File: src/rtl/game_pkg.sv
// Shared state encodings and parameter defaults for the game sequencer.
package game_pkg;

  typedef enum logic [2:0] {
    ST_IDLE  = 3'd0,
    ST_SERVE = 3'd1,
    ST_PLAY  = 3'd2,
    ST_MISS  = 3'd3,
    ST_OVER  = 3'd4
  } state_t;

  localparam int unsigned DEF_LIVES          = 3;
  localparam int unsigned DEF_SERVE_FRAMES   = 60;
  localparam int unsigned DEF_MISS_FRAMES    = 63;
  localparam int unsigned DEF_HITS_PER_LEVEL = 5;
  localparam int unsigned FCNT_W             = 8;
  localparam int unsigned HCNT_W             = 8;

endpackage

File: src/rtl/bcd_score_counter.sv
// Two-digit BCD score counter; clear has priority, increments saturate at 99.
module bcd_score_counter (
  input  logic       clk25,
  input  logic       clear,
  input  logic       inc,
  output logic [7:0] score
);

  always_ff @(posedge clk25) begin
    if (clear) begin
      score <= '0;
    end else if (inc && score != 8'h99) begin
      if (score[3:0] == 4'd9) begin
        score[3:0] <= '0;
        score[7:4] <= score[7:4] + 4'd1;
      end else begin
        score[3:0] <= score[3:0] + 4'd1;
      end
    end
  end

endmodule

File: src/rtl/game_sequencer.sv
// Game flow sequencer: start/serve/play/miss/over, lives, BCD score and speed level.
module game_sequencer
  import game_pkg::*;
#(
  parameter int unsigned LIVES          = DEF_LIVES,
  parameter int unsigned SERVE_FRAMES   = DEF_SERVE_FRAMES,
  parameter int unsigned MISS_FRAMES    = DEF_MISS_FRAMES,
  parameter int unsigned HITS_PER_LEVEL = DEF_HITS_PER_LEVEL
) (
  input  logic       clk25,
  input  logic       Reset,
  input  logic       frame_tick,
  input  logic       start_btn,
  input  logic       hit,
  input  logic       miss,
  output logic       ball_run,
  output logic       ball_load,
  output logic       flash,
  output logic [1:0] lives,
  output logic [7:0] score,
  output logic [1:0] speed,
  output logic [2:0] state
);

  localparam logic [FCNT_W-1:0] SERVE_LAST = FCNT_W'(SERVE_FRAMES - 1);
  localparam logic [FCNT_W-1:0] MISS_LAST  = FCNT_W'(MISS_FRAMES - 1);
  localparam logic [HCNT_W-1:0] HIT_LAST   = HCNT_W'(HITS_PER_LEVEL - 1);

  logic              sync1, sync2, sync3;
  logic              start_evt;
  state_t            st, st_nxt;
  logic [FCNT_W-1:0] fcnt, fcnt_nxt;
  logic [HCNT_W-1:0] hcnt, hcnt_nxt;
  logic [1:0]        lives_nxt, speed_nxt;
  logic              load_nxt, score_clr, score_inc;

  assign start_evt = sync2 & ~sync3;
  assign state     = st;

  always_comb begin
    st_nxt    = st;
    fcnt_nxt  = fcnt;
    hcnt_nxt  = hcnt;
    lives_nxt = lives;
    speed_nxt = speed;
    load_nxt  = 1'b0;
    score_clr = 1'b0;
    score_inc = 1'b0;
    case (st)
      ST_IDLE, ST_OVER: begin
        if (start_evt) begin
          st_nxt    = ST_SERVE;
          lives_nxt = 2'(LIVES);
          speed_nxt = '0;
          hcnt_nxt  = '0;
          fcnt_nxt  = '0;
          score_clr = 1'b1;
          load_nxt  = 1'b1;
        end
      end
      ST_SERVE: begin
        if (frame_tick) begin
          if (fcnt == SERVE_LAST) begin
            st_nxt   = ST_PLAY;
            fcnt_nxt = '0;
          end else begin
            fcnt_nxt = fcnt + 1'b1;
          end
        end
      end
      ST_PLAY: begin
        // miss outranks a coincident hit, which is dropped
        if (miss) begin
          st_nxt   = ST_MISS;
          fcnt_nxt = '0;
          if (lives != 2'd0) lives_nxt = lives - 2'd1;
        end else if (hit) begin
          score_inc = 1'b1;
          if (hcnt == HIT_LAST) begin
            hcnt_nxt = '0;
            if (speed != 2'd3) speed_nxt = speed + 2'd1;
          end else begin
            hcnt_nxt = hcnt + 1'b1;
          end
        end
      end
      ST_MISS: begin
        if (frame_tick) begin
          if (fcnt == MISS_LAST) begin
            fcnt_nxt = '0;
            if (lives == 2'd0) begin
              st_nxt = ST_OVER;
            end else begin
              st_nxt   = ST_SERVE;
              load_nxt = 1'b1;
            end
          end else begin
            fcnt_nxt = fcnt + 1'b1;
          end
        end
      end
      default: st_nxt = ST_IDLE;
    endcase
  end

  always_ff @(posedge clk25) begin
    if (!Reset) begin
      sync1     <= 1'b0;
      sync2     <= 1'b0;
      sync3     <= 1'b0;
      st        <= ST_IDLE;
      fcnt      <= '0;
      hcnt      <= '0;
      lives     <= '0;
      speed     <= '0;
      ball_run  <= 1'b0;
      ball_load <= 1'b0;
      flash     <= 1'b0;
    end else begin
      sync1     <= start_btn;
      sync2     <= sync1;
      sync3     <= sync2;
      st        <= st_nxt;
      fcnt      <= fcnt_nxt;
      hcnt      <= hcnt_nxt;
      lives     <= lives_nxt;
      speed     <= speed_nxt;
      ball_run  <= (st_nxt == ST_PLAY);
      ball_load <= load_nxt;
      flash     <= (st_nxt == ST_MISS);
    end
  end

  // reset folded into the counter's synchronous clear
  bcd_score_counter u_score (
    .clk25 (clk25),
    .clear (score_clr | ~Reset),
    .inc   (score_inc),
    .score (score)
  );

endmodule

File: config.mk
export PLATFORM = ihp-sg13g2
export DESIGN_NAME = game_sequencer
export DESIGN_NICKNAME = d
export VERILOG_FILES = /design/src/rtl/game_pkg.sv /design/src/rtl/bcd_score_counter.sv /design/src/rtl/game_sequencer.sv
export SDC_FILE = /design/constraint.sdc
export NUM_CORES = 1
export LEC_CHECK = 0
export CORE_MARGIN = 25
export CORE_UTILIZATION = 50
export CTS_CLUSTER_DIAMETER = 80
export DETAILED_ROUTE_END_ITERATION = 8
export DONT_BUFFER_PORTS = 1
export PLACE_DENSITY = 0.67
export SYNTH_ARGS = -nofsm -noshare
export SYNTH_HDL_FRONTEND = slang
export SYNTH_SLANG_ARGS = --single-unit
File: constraint.sdc
create_clock -name clk25 -period 1.6 [get_ports clk25]
set_input_delay 0.24 -clock clk25 [delete_from_list [all_inputs] [get_ports clk25]]
set_output_delay 0.24 -clock clk25 [all_outputs]
set_load 0.05 [all_outputs]
==> results.txt, run 1 <==
Num Clock Sinks: 37
Delay-heaviest family, CP: simple AND/OR/NAND/NOR gates
Maximum clock frequency: 780.1 MHz
IO Count: 24
Setup TNS: 0 ns
GR peak layer: Metal2
Maximum vdd drop: 2189 uV
LEAKAGE: 197.7 nW
Clk Latency, worst-skew pair: 0.22 ns
GR Metal4 Demand/Resource: 0%
Max-fanout violation count: 0
CP Capture Type: flop
Most frequent cells in the layout: 37 x dfrbpq_1, 37 x tiehi, 23 x nor2_1, 23 x a21oi_1, 19 x o21ai_1
Vias: 1687
Worst Max-Slew Pin Slew: 0.3324 ns
Antenna viol nets, final: 0
PwrDens: 426.3 nW/um^2
Synth Area per Inst: 15.61 sq um
Crit path buf inv count: 1
N_diodes: 0
Routed length on Metal3: 3055 um
Max_slew headroom: 86.74%
Period utilization: 80.12%
Max Cap Viol: 0
Synthesis warning total: 1
Tap cells: 0
Area Overhead vs Synth: 11.97%
Critical path peak fanout: 6
Grt Metal3 use: 9.012%
Share of layout cells above drive strength 1: 3.819%
H-tree depth: 3
CP max-delay cell: nor4_2
GR Layer Usage Metal2: 11.19%
Row count: 22
Drt total wl: 6196 um
Critical Path Start Type: flop
Crit-path cells: inv_1, nor4_2, nand4_1, a221oi_1, and2_1
Drt first-iter violations: 110
Initial antenna violation count: 0
Crit-path max cell delay: 0.27 ns
GP Congestion: 0.5079
DR pass1 iterations: 4
Final Net Count: 293
Vias in the first global route: 1684
Outcome: finished, final reports clean
Distinct cells, synth: 30
CTS tree: done
Final min period: 1.282 ns
Clk slew on worst S/H paths: 0.04 ns
Largest net degree at the start of global routing: 11
WL Metal4: 79 um
Number of CTS-inserted buffers: 9
Worst hold path class: input port to flop
Residual DRC count: 0
Crit Path Class: flop to flop
DP HPWL: 4734 um
Wire length per cell after detailed routing: 21.51 um
RSZ-0062 raised after global routing: false
GR Overflow Total: 0
Post-synthesis cell area: 3669 sq um
Top_reg_cell synth: dfrbpq_1
Final Hold Fails: 0
Resized cells post-CTS: 0
Die H: 135.7 um
Die W: 135.7 um
Sequential area share after synthesis: 49.41%
Final setup fails: 0
FF+latch count, synth: 37
Post-CTS setup repair buffer count: 0
Yosys top cell area share: 49.41%
PortBufs: 0
Root Driver: buf_4
First-pass GRT wire length: 10170 um
Data arrival, critical path: 1.39 ns
Core footprint: 7065 sq um
Synth top area cells: dfrbpq_1 49%, a21oi_1 5.7%, o21ai_1 4.7%, nor2_1 4.6%, nand4_1 3.6%
Via density: 5.858
Initial core utilization: 51.93%
Total track usage: 5.003%
Die area: 18400 sq um
Final Power: 1.751 mW
WL Metal2: 3047 um
Setup Skew: 0.003798 ns
CTS max path bufs: 2
Yosys top cell by area: dfrbpq_1
Critical Path RT: 1.71 ns
Hold Buf Count CTS: 0
Cells after Synth: 235
Final Max Tran Viols: 0
==> routing by layer <==
layer	share of wire [%]	up-vias
Metal1	-	922
Metal5	0.23	-
Metal4	1.3	2
Metal3	49	17
Metal2	49	746
==> sequential cells by signal, indices dropped and copies added (netlist names), 2 cells and up <==
register       flops
speed              2
hcnt               8
u_score.score      8
lives              2
state              3
fcnt               8
==> synthesized netlist by cell type (3+ instances only) <==
library cell,n
inv_1,12
a22oi_1,5
nand4_1,12
or3_1,5
nand2_1,16
o21ai_1,19
or4_1,3
dfrbpq_1,37
xor2_1,5
nand3b_1,3
buf_1,5
nand3_1,10
nor3_1,5
nor4_1,4
nor2_1,23
and2_1,14
a21oi_1,23
nor2b_1,9
xnor2_1,3
buf_2,3
nand2b_1,6
==> stage by stage <==
step                std cells  hold slack, ns  setup slack (ns)  utilization [%]  instance area (sq um)
floorplan                 271          0.2490            0.3213                -                   3930
global placement          276          0.2609            0.3338            56.06                   3961
detailed placement        276          0.2653            0.3530            56.06                   3961
CTS                       288         0.09288            0.3304            58.14                   4108
global route              288         0.07754            0.1761            58.14                   4108
finish                    288          0.1008            0.3181            58.14                   4108
==> worst reg2reg max path, stage delays in order (launching register included) <==
cell and delay, ns:
dfrbpq_1 0.23, inv_1 0.10, nor4_2 0.27, nand4_1 0.18, a221oi_1 0.25, and2_1 0.14
==> layout make-up <==
| cell class | count | area [sq um] |
|---|---|---|
| inverters | 12 | 65.32 |
| repair buffers | 13 | 94.35 |
| flip-flops and latches | 37 | 1813 |
| clock buffers | 9 | 130.6 |
| fillers | 390 | 2957 |
| multi-input cells | 177 | 1720 |
| clock inverters | 3 | 16.33 |
| tie cells | 37 | 268.5 |
==> cells by family after synthesis <==
logic type / share of synthesized area [%]
other: 0.1978
AOI/OAI and AO/OA: 13.00
buffers and inverters: 3.512
DFF: 49.41
xor gates and xnor gates: 3.165
and+or+nand+nor: 30.22
muxes: 0.4946
==> power by group <==
part | switching, mW | internal, mW | total, mW
registers | 0.0102 | 1.26 | 1.27
logic | 0.0442 | 0.0142 | 0.0584
clock network | 0.213 | 0.212 | 0.425
total | 0.268 | 1.48 | 1.75
==> final timing paths <==
kind | depth (start not counted) | slack [ns] | from | end
min | 1 | 0.10 | Reset | sync1
max | 5 | 0.32 | fcnt[1] | ball_run
min reg2reg | 1 | 0.27 | sync1 | sync2
max reg2reg | 5 | 0.32 | fcnt[1] | ball_run
(Power assumes the default switching activity.)
==> inputs of run 2 (changes only) <==
==> constraint.sdc (replaced) <==
create_clock -name clk25 -period 1.2 [get_ports clk25]
set_input_delay 0.18 -clock clk25 [delete_from_list [all_inputs] [get_ports clk25]]
set_output_delay 0.18 -clock clk25 [all_outputs]
set_load 0.05 [all_outputs]
==> run 2 against run 1 <==
Cell area up 7.1%. Sequential power increased by 32%. Routed wire length up 4.0%. Via count grew 6.6%. Worst hold slack worse by 0.066 ns. Flip-flop and latch count unchanged. Core utilization up 4.1 points. Global-route usage increased by 0.21 points.
==> results.txt, run 2 (synthesis results as in run 1) <==
Initial antenna violation count: 0
Clk Latency, worst-skew pair: 0.23 ns
Data arrival, critical path: 1.22 ns
Critical path peak fanout: 6
N_diodes: 0
Delay-heaviest family, CP: simple AND/OR/NAND/NOR gates
RSZ-0062 raised after global routing: true
Vias: 1798
Outcome: finished, final reports clean
Initial core utilization: 51.93%
Max Cap Viol: 0
First-pass GRT wire length: 10700 um
Hold_ws: 0.03442 ns
Period utilization: 92.75%
Pre-CTS WS: 0.04757 ns
CTS max path bufs: 2
Vias in the first global route: 1864
Max_slew headroom: 88.41%
Core footprint: 7065 sq um
Hold Buf Count CTS: 0
Routed length on Metal3: 3238 um
PortBufs: 0
CTS tree: done
H-tree depth: 3
DR pass1 iterations: 4
Most common cell after layout, fill and taps aside: buf_1
Final Max Tran Viols: 0
Root Driver: buf_4
Share of layout cells above drive strength 1: 8.411%
Die area: 18400 sq um
Die W: 135.7 um
WL Metal4: 106 um
CP max-delay cell: a221oi_1
Largest regs: fcnt: 8 flops, hcnt: 8 flops, u_score.score: 8 flops
Fin cells: 321
CP Capture Type: flop
WL Metal2: 3100 um
Drt total wl: 6445 um
Area Overhead vs Synth: 19.93%
Max-fanout violation count: 0
Wire length per cell after detailed routing: 20.08 um
Final Net Count: 322
Register Area: 1820 sq um
Number of CTS-inserted buffers: 9
Final setup fails: 0
Crit-path cells: buf_2, nand3b_1, o21ai_1, nand4_1, a221oi_1, and2_1
Critical Path RT: 1.31 ns
Dpl cells: 297
Crit Path Class: flop to flop
GP Congestion: 0.5090
Critical Path Start Type: flop
Worst Max-Slew Pin Slew: 0.2906 ns
Crit-path max cell delay: 0.23 ns
Final Hold Fails: 0
Crit path buf inv count: 1
LEAKAGE: 179.8 nW
Setup TNS: 0 ns
Clk slew on worst S/H paths: 0.04 ns
Row count: 22
GR Overflow Total: 0
Most frequent cells in the layout: 41 x buf_1, 37 x tiehi, 33 x dfrbpq_1
Footprint of the multi-input gates: 1756 sq um
# fillers: 381
Maximum clock frequency: 898.5 MHz
Via density: 5.601
Final Util: 62.28%
Worst hold path class: input port to flop
Maximum vdd drop: 5691 uV
Num Clock Sinks: 37
IO Count: 24
Largest net degree at the start of global routing: 11
Post-route setup slack: 0.08703 ns
Residual DRC count: 0
Total track usage: 5.209%
Antenna viol nets, final: 0
Setup Skew: 0.007548 ns
Final min period: 1.113 ns
Tap cells: 0
PwrDens: 544.7 nW/um^2
Drt first-iter violations: 133
DP HPWL: 4904 um
Die H: 135.7 um
[run 2: cell count changes in the layout (fill, tap and decap cells not counted), sizes merged]
| cell | before | now |
|---|---|---|
| buf | 22 | 55 |
[run 2: final cells by class]
| type | count | share of cell area (%) |
|---|---|---|
| flip-flops and latches | 37 | 41.36 |
| multi-input cells | 177 | 39.92 |
| repair buffers | 42 | 7.134 |
| tie cells | 37 | 6.103 |
| clock buffers | 13 | 3.629 |
| inverters | 12 | 1.485 |
| clock inverters | 3 | 0.3711 |
[run 2: routing by layer]
layer / share of wire, % / global-route usage (%) / up-vias
Metal5: 0 / 0 / -
Metal4: 1.6 / 0 / 0
Metal3: 50 / 9.130 / 23
Metal2: 48 / 11.98 / 791
Metal1: - / - / 984
[run 2: power by group]
part           internal [mW]  switching (mW)  total (mW)
logic                 0.0253          0.0696      0.0949
clock network          0.320           0.299       0.619
registers               1.68         0.00576        1.68
[run 2: worst reg2reg max path: stages (launching register included)]
cell and delay (ns):
dfrbpq_2 0.22, buf_2 0.09, nand3b_1 0.08, o21ai_1 0.09, nand4_1 0.15, a221oi_1 0.23, and2_1 0.14
[run 2: repair_timing]
item / in CTS / in global routing
setup buffers: 0 / 8
gates resized for setup: 0 / 10
setup endpoints to repair: 0 / 15
[run 2: path summary, 6_finish.rpt]
path,from,to,slack [ns],cells after the start
worst min register to register,sync1,sync2,0.27,1
worst min-delay path,Reset,sync1,0.03,1
worst max-delay path,state[1],ball_run,0.09,6
worst max register to register,state[1],ball_run,0.09,6
[run 2: stage by stage]
step,instance area [sq um],power [mW]
final,4400,2.396
after global routing,4400,2.482
after CTS,4300,2.407
after detailed placement,4124,1.794
after global placement,4124,1.794
after floorplan,3934,1.773
==> inputs of run 3 (changes only) <==
--- a/config.mk
+++ b/config.mk
@@ -6,11 +6,11 @@
 export NUM_CORES = 1
 export LEC_CHECK = 0
 export CORE_MARGIN = 25
-export CORE_UTILIZATION = 50
+export CORE_UTILIZATION = 40
 export CTS_CLUSTER_DIAMETER = 80
 export DETAILED_ROUTE_END_ITERATION = 8
 export DONT_BUFFER_PORTS = 1
-export PLACE_DENSITY = 0.67
+export PLACE_DENSITY = 0.56
 export SYNTH_ARGS = -nofsm -noshare
 export SYNTH_HDL_FRONTEND = slang
 export SYNTH_SLANG_ARGS = --single-unit
==> run 3 against run 2 <==
Flip-flop and latch count stayed put. Cell area is 0.87% higher. Clock skew is 0.00098 ns higher. Largest power group unchanged. Maximum frequency is 4.6% lower. Clock power hardly changed. Worst hold slack better by 0.0019 ns. Die area is 15% higher. Critical path depth is 1 higher. Register-to-register slack worse by 0.05 ns. Sequential power hardly changed. Combinational power is 1% higher. Via count is 1.6% higher.
==> results.txt, run 3 (synthesis results as in run 1) <==
Die area: 21250 sq um
Final min period: 1.167 ns
PortBufs: 0
Setup TNS: 0 ns
Vias in the first global route: 1852
Hold Buf Count CTS: 0
Row count: 24
Final Hold Fails: 0
Core footprint: 8622 sq um
CTS tree: done
Drt total wl: 6702 um
Crit Path Class: flop to flop
Antenna viol nets, final: 0
Residual DRC count: 0
Tap cells: 0
Die H: 145.8 um
# fillers: 523
Most frequent cells in the layout: 43 x buf_1, 37 x tiehi, 32 x dfrbpq_1
H-tree depth: 3
Delay-heaviest family, CP: simple AND/OR/NAND/NOR gates
Data arrival, critical path: 1.27 ns
Clk slew on worst S/H paths: 0.05 ns
Largest regs: fcnt: 8 flops, hcnt: 8 flops, u_score.score: 8 flops
Final Util: 51.47%
Most common cell after layout, fill and taps aside: buf_1
Area Overhead vs Synth: 20.97%
Largest net degree at the start of global routing: 11
Critical Path Start Type: flop
Num Clock Sinks: 37
Initial core utilization: 42.55%
Worst hold path class: input port to flop
Final Max Tran Viols: 0
Final Power: 2.397 mW
Period utilization: 97.21%
Max-fanout violation count: 0
Setup Skew: 0.008532 ns
GP Congestion: 0.4961
CTS max path bufs: 2
Max_slew headroom: 89.25%
DP HPWL: 4961 um
Share of layout cells above drive strength 1: 8.669%
First-pass GRT wire length: 10660 um
Max Cap Viol: 0
Wire length per cell after detailed routing: 20.75 um
Die W: 145.8 um
RSZ-0062 raised after global routing: true
Critical Path RT: 1.30 ns
Vias: 1826
N_diodes: 0
Final Net Count: 324
Drt first-iter violations: 134
Worst Max-Slew Pin Slew: 0.2697 ns
Design Area, Final: 4438 sq um
Dpl cells: 298
Clk Latency, worst-skew pair: 0.23 ns
Outcome: finished, final reports clean
Root Driver: buf_4
IO Count: 24
Via density: 5.653
Maximum clock frequency: 857.3 MHz
Maximum vdd drop: 3598 uV
Crit path buf inv count: 3
Crit-path max cell delay: 0.22 ns
Initial antenna violation count: 0
Critical path peak fanout: 4
Crit-path cells: inv_2, nor4_2, buf_2, and4_1, a221oi_1, buf_1, nor2_1
CP Capture Type: flop
Final setup fails: 0
Number of CTS-inserted buffers: 9
GR Overflow Total: 0
Fin cells: 323
CP max-delay cell: dfrbpq_1
LEAKAGE: 270.6 nW
PwrDens: 540.1 nW/um^2
DR pass1 iterations: 4
Dpl cell area: 4130 sq um
Total track usage: 4.442%
-- run 3: cell types whose count changed in the layout (fill, tap and decap cells not counted), sizes merged --
cell  delta
buf      +2
-- run 3: per-stage QoR --
stage	hold WS [ns]	setup slack [ns]
5_1_grt	0.01314	-0.05294
3_3_place_gp	0.2574	0.02449
6_report	0.03629	0.03348
3_5_place_dp	0.2554	0.02588
4_1_cts	0.02871	0.001947
2_1_floorplan	0.2490	0.04030
-- run 3: final cells by class --
cell class / instances / area [sq um] / share of cell area, %
Clock buffer: 13 / 159.7 / 3.598
Clock inverter: 3 / 16.33 / 0.3679
Inverter: 12 / 67.13 / 1.513
Multi-Input combinational cell: 177 / 1756 / 39.57
Sequential cell: 37 / 1822 / 41.05
Tie cell: 37 / 268.5 / 6.051
Timing Repair Buffer: 44 / 348.4 / 7.850
-- run 3: path summary, 6_finish.rpt --
kind | startpoint | end | slack (ns) | cells past startpoint
worst min-delay path | Reset | sync2 | 0.04 | 1
worst min register to register | sync1 | sync2 | 0.27 | 1
worst max-delay path | fcnt[1] | state[0] | 0.03 | 7
worst max register to register | fcnt[1] | state[0] | 0.03 | 7
-- run 3: repair_timing --
item | in CTS | in global routing
setup endpoints to repair | 0 | 17
setup buffers | 0 | 9
resized for setup | 0 | 14
-- run 3: routing by layer --
metal / track usage (%) / routed length [um] / part of all wire [%] / up-vias
Metal1: - / - / - / 986
Metal5: 0 / 0 / 0 / -
Metal2: 9.985 / 3269 / 49 / 805
Metal4: 0 / 110 / 1.6 / 0
Metal3: 7.968 / 3322 / 50 / 35
-- run 3: power by group --
part | switching [mW] | internal (mW)
Clock | 0.298 | 0.320
Sequential | 0.00585 | 1.68
Combinational | 0.0702 | 0.0258
Total | 0.374 | 2.02
